**src/rtl/dcache_lsu.sv**
```systemverilog
// rtl/dcache_lsu.sv - load/store unit bridging a pipeline request port to a data-cache command/response port
// Optional LSU_MISALIGN_TRAP_EN: fault misaligned requests instead of issuing them.
module dcache_lsu #(
   parameter int RSP_TIMEOUT = 255
) (
   input  logic        clk,
   input  logic        reset,
   input  logic        req_valid,
   output logic        req_ready,
   input  logic [63:0] req_addr,
   input  logic        req_wen,
   input  logic [63:0] req_wdata,
   input  logic [1:0]  req_size,
   input  logic        req_unsigned,
   output logic        done_valid,
   output logic [63:0] done_rdata,
   output logic        done_err,
   output logic        done_misalign,
   output logic        dcache_cmd_valid,
   input  logic        dcache_cmd_ready,
   output logic [63:0] dcache_cmd_payload_addr,
   output logic        dcache_cmd_payload_wen,
   output logic [63:0] dcache_cmd_payload_wdata,
   output logic [7:0]  dcache_cmd_payload_wstrb,
   output logic [2:0]  dcache_cmd_payload_size,
   input  logic        dcache_rsp_valid,
   input  logic [63:0] dcache_rsp_payload_data
);

   localparam int CNT_W = (RSP_TIMEOUT < 2) ? 1 : $clog2(RSP_TIMEOUT + 1);

   typedef enum logic [1:0] {
      S_IDLE = 2'd0,
      S_CMD  = 2'd1,
      S_WAIT = 2'd2
   } state_e;

   state_e            state_q, state_d;
   logic [63:0]       addr_q, addr_d;
   logic              wen_q, wen_d;
   logic [63:0]       wdata_q, wdata_d;
   logic [1:0]        size_q, size_d;
   logic              uns_q, uns_d;
   logic [CNT_W-1:0]  cnt_q, cnt_d;
   logic              done_valid_q, done_valid_d;
   logic [63:0]       done_rdata_q, done_rdata_d;
   logic              done_err_q, done_err_d;
   logic              done_misalign_q, done_misalign_d;

   logic              trap_req;
   logic [5:0]        lane_shift;
   logic [7:0]        strb_base;
   logic [63:0]       load_shift;
   logic [63:0]       load_ext;
   logic              sx;

`ifdef LSU_MISALIGN_TRAP_EN
   always_comb begin
      trap_req = 1'b0;
      case (req_size)
         2'd0:    trap_req = 1'b0;
         2'd1:    trap_req = req_addr[0];
         2'd2:    trap_req = |req_addr[1:0];
         default: trap_req = |req_addr[2:0];
      endcase
   end
`else
   assign trap_req = 1'b0;
`endif

   assign lane_shift = {addr_q[2:0], 3'b000};

   always_comb begin
      strb_base = 8'h00;
      case (size_q)
         2'd0:    strb_base = 8'h01;
         2'd1:    strb_base = 8'h03;
         2'd2:    strb_base = 8'h0F;
         default: strb_base = 8'hFF;
      endcase
   end

   // Lanes shifted past byte 7 fall off the top; misaligned stores lose them.
   assign dcache_cmd_valid         = (state_q == S_CMD);
   assign dcache_cmd_payload_addr  = {addr_q[63:3], 3'b000};
   assign dcache_cmd_payload_wen   = wen_q;
   assign dcache_cmd_payload_wdata = wdata_q << lane_shift;
   assign dcache_cmd_payload_wstrb = strb_base << addr_q[2:0];
   assign dcache_cmd_payload_size  = {1'b0, size_q};

   assign load_shift = dcache_rsp_payload_data >> lane_shift;
   assign sx         = ~uns_q;

   always_comb begin
      load_ext = load_shift;
      case (size_q)
         2'd0:    load_ext = {{56{sx & load_shift[7]}},  load_shift[7:0]};
         2'd1:    load_ext = {{48{sx & load_shift[15]}}, load_shift[15:0]};
         2'd2:    load_ext = {{32{sx & load_shift[31]}}, load_shift[31:0]};
         default: load_ext = load_shift;
      endcase
   end

   always_comb begin
      state_d         = state_q;
      addr_d          = addr_q;
      wen_d           = wen_q;
      wdata_d         = wdata_q;
      size_d          = size_q;
      uns_d           = uns_q;
      cnt_d           = cnt_q;
      done_valid_d    = 1'b0;
      done_rdata_d    = 64'd0;
      done_err_d      = 1'b0;
      done_misalign_d = 1'b0;
      case (state_q)
         S_IDLE: begin
            if (req_valid) begin
               if (trap_req) begin
                  done_valid_d    = 1'b1;
                  done_misalign_d = 1'b1;
               end else begin
                  addr_d  = req_addr;
                  wen_d   = req_wen;
                  wdata_d = req_wdata;
                  size_d  = req_size;
                  uns_d   = req_unsigned;
                  state_d = S_CMD;
               end
            end
         end
         S_CMD: begin
            if (dcache_cmd_ready) begin
               if (wen_q) begin
                  state_d      = S_IDLE;
                  done_valid_d = 1'b1;
               end else begin
                  state_d = S_WAIT;
                  cnt_d   = '0;
               end
            end
         end
         S_WAIT: begin
            // A response arriving on the final allowed cycle beats the timeout.
            if (dcache_rsp_valid) begin
               state_d      = S_IDLE;
               done_valid_d = 1'b1;
               done_rdata_d = load_ext;
            end else if (cnt_q == CNT_W'(RSP_TIMEOUT - 1)) begin
               state_d      = S_IDLE;
               done_valid_d = 1'b1;
               done_err_d   = 1'b1;
            end else begin
               cnt_d = cnt_q + 1'b1;
            end
         end
         default: state_d = S_IDLE;
      endcase
   end

   always_ff @(posedge clk or posedge reset) begin
      if (reset) begin
         state_q         <= S_IDLE;
         addr_q          <= 64'd0;
         wen_q           <= 1'b0;
         wdata_q         <= 64'd0;
         size_q          <= 2'd0;
         uns_q           <= 1'b0;
         cnt_q           <= '0;
         done_valid_q    <= 1'b0;
         done_rdata_q    <= 64'd0;
         done_err_q      <= 1'b0;
         done_misalign_q <= 1'b0;
      end else begin
         state_q         <= state_d;
         addr_q          <= addr_d;
         wen_q           <= wen_d;
         wdata_q         <= wdata_d;
         size_q          <= size_d;
         uns_q           <= uns_d;
         cnt_q           <= cnt_d;
         done_valid_q    <= done_valid_d;
         done_rdata_q    <= done_rdata_d;
         done_err_q      <= done_err_d;
         done_misalign_q <= done_misalign_d;
      end
   end

   // Gated with reset so the request port closes the instant reset asserts.
   assign req_ready     = (state_q == S_IDLE) && !reset;
   assign done_valid    = done_valid_q;
   assign done_rdata    = done_rdata_q;
   assign done_err      = done_err_q;
   assign done_misalign = done_misalign_q;

endmodule

```
**config.mk**
```make
export PLATFORM = ihp-sg13g2
export DESIGN_NAME = dcache_lsu
export DESIGN_NICKNAME = d
export VERILOG_FILES = /design/src/rtl/dcache_lsu.sv
export SDC_FILE = /design/constraint.sdc
export NUM_CORES = 1
export LEC_CHECK = 0
export BUFFER_PORTS_ARGS = -buffer_cell sg13g2_buf_4
export CAP_MARGIN = 20
export CORE_MARGIN = 25
export CORE_UTILIZATION = 53
export CTS_CLUSTER_DIAMETER = 200
export DETAILED_ROUTE_END_ITERATION = 8
export GPL_TIMING_DRIVEN = 0
export PLACE_DENSITY_LB_ADDON = 0.1
export SETUP_SLACK_MARGIN = 0.3
export SLEW_MARGIN = 20
export SYNTH_ARGS = -nofsm -noshare
export SYNTH_HDL_FRONTEND = slang
export SYNTH_SLANG_ARGS = --single-unit
```
**constraint.sdc**
```tcl
create_clock -name clk -period 6.6 [get_ports clk]
set_input_delay 1.98 -clock clk [delete_from_list [all_inputs] [get_ports clk]]
set_output_delay 1.98 -clock clk [all_outputs]
set_load 0.01 [all_outputs]
```
# --- Yosys cells after proc, flatten, opt, wreduce, memory -nomap -nowiden ---
# Cells that the tools add are included.
# Widths: inputs -> output; s select.
op_classes:
  shift: 3
  mux: 22
  addsub: 1
  bitwise: 4
  n_reduce_logical: 8
  eq_ne: 11
op_table:
  columns: ["cell", "n"]
  rows:
  - ["$pmux 64 s3", 1]
  - ["$mux 64", 2]
  - ["$shl 64x6->64", 1]
  - ["$shr 64x6->64", 1]
  - ["$mux 8", 4]
  - ["$pmux 8 s3", 1]
  - ["$pmux 8 s2", 1]
  - ["$mux 2", 5]
  - ["$add 8x1->8 const B", 1]
  - ["$eq 8x8->1 const B", 1]
  - ["$ne 2x2->1 const B", 4]
  - ["$shl 8x3->8", 1]
  - ["$mux 1", 6]
  - ["$pmux 2 s3", 1]
  - ["$reduce_and 5->1", 1]
  - ["$eq 2x1->1 const B", 2]
  - ["$eq 2x2->1 const B", 2]
  - ["$logic_not 2->1", 2]
  - ["$and 1x1->1", 3]
  - ["$ne 3x3->1 const B", 1]
  - ["$reduce_and 3->1", 1]
  - ["$ne 2x1->1 const B", 1]
  - ["$pmux 1 s2", 1]
  - ["$reduce_and 2->1", 1]
  - ["other kinds (4)", 4]
totals:
  output_inout_bits: 209
  in_bits: 201
  wordCells: 59
  register_bits: 208

# --- Depth between registers and ports, before layout ---
depth:
  depth_word: 5
  mapped_depth: 10
  depth_no_buf: 5

# --- Least setup slack after synthesis ---
# OpenSTA, ideal clock, no wires.
synth_path:
  path_type: "input-to-output"
  from: "in reset"
  to: "out req_ready"
  n_path_buf: 0
  arrival_ns: 2.109
  cell_stages: 1
  setup_slack_ns: 2.511
  t_required_ns: 4.620
  path_cell_list: "nor3_1"
synth_via:
  elab_chain_len: 2
synth_rtl:
  columns: ["item", "line", "text"]
  rows:
  - ["start, declared", "7", "input logic reset,"]
  - ["$logic_not 1->1", "190", "assign req_ready = (state_q == S_IDLE) && !reset;"]
  - ["$logic_and 1x1->1", "190", null]
  - ["end, declared", "9", "output logic req_ready,"]
# No other way between the ends.

# --- Worst setup path after layout ---
layout_path:
  from: "reg addr_q[1]"
  to: "out dcache_cmd_payload_wdata[46]"
layout_via:
  elab_chain_len: 1
layout_rtl:
  columns: ["item", "line", "text"]
  rows:
  - ["start, declared", "39", "logic [63:0] addr_q, addr_d;"]
  - ["start signal, assigned", "176", "addr_q <= addr_d;"]
  - ["$shl 64x6->64", "87", "assign dcache_cmd_payload_wdata = wdata_q << lane_shift;"]
  - ["end, declared", "23", "output logic [63:0] dcache_cmd_payload_wdata,"]
# No other way between the ends.

==> metrics.md <==
| Metric | Value |
|---|---|
| Ports | 410 |
| End-of-flow core utilization | 74.22% |
| Fmax | 0.1952 GHz |
| Worst setup SP type | flop |
| Setup bufs post-CTS | 0 |
| VDD IR max | 6.189 mV |
| Hold Path Class | flop to flop |
| Reg2reg end | addr_q[1]$_DFFE_PP0P_ |
| Synthesized area per cell | 18.56 um2 |
| Fin. max-slew vios | 0 |
| Most frequent cells in the layout | buf_4, buf_1, mux2_1 |
| CP max-delay cell | nand2_1 |
| Vias in the first global route | 11661 |
| Vias | 11321 |
| Core area | 40580 um2 |
| Die Ht | 253.3 um |
| Post-synthesis sequential area ratio | 46.50% |
| Root Buffer | buf_8 |
| Worst r2r path cells | 13 |
| Iteration-0 DRC Markers | 825 |
| Initial antenna violation count | 0 |
| Number of antenna diodes | 0 |
| Port Buffers | 404 |
| CTS tree | built |
| Die X | 253.3 um |
| Largest net degree at the start of global routing | 9 |
| H-tree depth | 2 |
| Setup slack, reg-to-reg | 3.91 ns |
| Max incr delay on CP | 0.33 ns |
| Unique cell type count in the Yosys netlist | 32 |
| Lkg Pwr | 928.8 nW |
| DR top layer | Metal5 |
| CP Capture Type | output port |
| Metal2 wire length | 31150 um |
| Max-fanout violation count | 0 |
| Top cell by count, worst path | buf_1 |
| Commonest non-fill, non-tap cell in the layout | buf_4 |
| Worst-Skew Late Latency | 0.31 ns |
| Critical Path End | dcache_cmd_payload_wdata[46] |
| Detail-routed net length per standard cell | 39.95 um |
| RSZ-0062 raised after global routing | false |
| Crit path time final | 5.123 ns |
| GR Util All Layers | 13.84% |
| # Taps | 0 |
| Bufs and invs on worst path | 11 |
| Mapped cell area | 21910 um2 |
| Via density | 6.473 |
| Area growth syn-to-layout | 37.43% |
| CP required | 4.62 ns |
| Slew at the pin closest to its max-slew limit | 0.4462 ns |
| Grt ovf | 0 |
| Clk pwr share | 14.4% |
| Crit. path cell count | 13 |
| Net switching share of the total power | 32.68% |
| Die area | 64180 um2 |
| Sink Count | 208 |
| Starting Density | 54.00% |
| Pre-CTS WS | 1.934 ns |
| Sequential share of power | 35.1% |
| Fin worst setup slack | 1.477 ns |
| WL Metal4 | 4575 um |
| Detail Route Metal3 WL | 34000 um |
| #FFs+latches synth | 208 |
| Max Cap Viol | 0 |
| Synth Flop Type | dfrbpq_1 |
| Pwr/cell area | 239.6 nW/um2 |
| RR Startpoint | addr_q[1]$_DFFE_PP0P_ |
| Sw Pwr | 2.358 mW |
| HPWL Detailed | 58200 um |
| Detailed Route WL | 69880 um |
| Period utilization | 77.63% |
| Share of layout cells above drive strength 1 | 30.07% |
| Routability congestion estimate | 0.5962 |
| Logic pwr share | 50.5% |
| Crit path DAT | 3.14 ns |
| Clk_skew | 0.01854 ns |
| First-pass GRT wire length | 98500 um |
| Setup_tns | 0 ns |
| Warnings, synthesis | 1 |
| Run status | complete, no violations |
| DRT Pass-1 Iters | 5 |
| Nets@finish | 1950 |
| Int Power | 4.857 mW |
| Slew HR | 82.21% |
| CP delay by family, top | buffers and inverters |
| Final setup fails | 0 |
| Endpoints failing hold | 0 |
| Post-CTS sizing | 0 |
| # DRC | 0 |
| Critical path type | flop to output port |
| Crit. Startpoint | addr_q[1]$_DFFE_PP0P_ |
| Post-DRT Antenna Nets | 0 |
| Crit Path Max Fanout | 8 |
| Filler Cells Inserted | 1745 |
| Final instance area | 30120 um2 |
| Row count | 53 |
| Clock Path Buffers | 3 |
| Final hold slack | 0.3136 ns |
| Cell Chain, Critical Path | buf_8 > buf_1 > buf_4 > buf_1 > buf_4 > buf_1 > buf_8 > buf_1 > buf_4 > buf_1 > nand2_1 > o21ai_1 > buf_4 |
| Cts hold-fix bufs | 0 |
| Clock transition at path regs | 0.03 ns |
| Synth Instances | 1181 |
| Total CTS buffers | 31 |
| Placed Instance Area | 28730 um2 |
[routing by layer]
layer   global-route usage (%)  vias to the layer above
Metal5                 0.03727                        -
Metal2                   30.91                     5358
Metal4                  0.9747                       27
Metal1                       -                     5402
Metal3                   24.14                      534
[power by group through the flow]
stage	logic [mW]	clock network [mW]	registers [mW]
2_1_floorplan	2.08	0	2.49
3_3_place_gp	3.39	0	2.56
3_5_place_dp	3.58	0	2.54
4_1_cts	3.61	1.04	2.53
5_1_grt	3.85	1.09	2.57
6_report	3.64	1.04	2.53
[through the flow]
step                cells  power [mW]
finish               1749       7.216
CTS                  1749       7.179
global route         1749       7.511
global placement     1589       5.952
floorplan            1185       4.561
detailed placement   1716       6.119
[cell families (layout without fill, tap and decap cells)]
family | count (synthesis) | in the layout | share of synthesized area (%)
AOI/OAI and AO/OA | 198 | 198 | 9.739
buffers and inverters | 186 | 750 | 7.452
DFF | 208 | 208 | 46.50
muxes | 264 | 264 | 24.14
other | 1 | 5 | 0.03312
and+or+nand+nor | 324 | 324 | 12.14
[Yosys cell counts, types with 3 or more instances]
library cell	instances	share of area, %
nand2b_1	22	0.91
buf_8	5	0.54
nor2_1	46	1.5
a21oi_1	53	2.2
mux4_1	25	4.3
a21o_1	8	0.46
and2_1	33	1.4
nor3_1	15	0.62
buf_1	129	4.3
nor2b_1	6	0.25
mux2_1	239	20
or2_1	20	0.83
buf_16	3	0.62
a221oi_1	4	0.26
nand4_1	5	0.25
buf_2	31	1.3
inv_1	11	0.27
dfrbpq_1	208	47
o21ai_1	54	2.2
nand2_1	133	4.4
nand3_1	37	1.5
buf_4	7	0.46
a21oi_2	40	2.6
a22oi_1	39	1.9
[area by class of cell]
type / count / area [um2] / share of cell area, %
sequential: 208 / 10190 / 33.83
clock buffer: 33 / 1388 / 4.609
timing repair buffer: 531 / 6786 / 22.53
inverter: 11 / 59.88 / 0.1988
buffer: 175 / 1573 / 5.223
multi-input combinational: 786 / 10080 / 33.48
tie: 5 / 36.29 / 0.1205
[registers in the layout, summed over array words and instances (netlist names)]
| register | count |
|---|---|
| state_q | 2 |
| uns_q | 1 |
| done_valid | 1 |
| cnt_q | 8 |
| addr_q | 64 |
| done_err | 1 |
| wdata_q | 64 |
| dcache_cmd_payload_wen | 1 |
| size_q | 2 |
| done_rdata | 64 |
[worst min-delay path by stage]
stage,from,endpoint,cells past startpoint
floorplan,addr_q[3]$_DFFE_PP0P_,addr_q[3]$_DFFE_PP0P_,1
global placement,addr_q[4]$_DFFE_PP0P_,addr_q[4]$_DFFE_PP0P_,1
detailed placement,addr_q[22]$_DFFE_PP0P_,addr_q[22]$_DFFE_PP0P_,1
CTS,addr_q[3]$_DFFE_PP0P_,addr_q[3]$_DFFE_PP0P_,1
global route,addr_q[52]$_DFFE_PP0P_,addr_q[52]$_DFFE_PP0P_,1
finish,addr_q[44]$_DFFE_PP0P_,addr_q[44]$_DFFE_PP0P_,1
No activity file was read; power rests on OpenSTA's default activity.
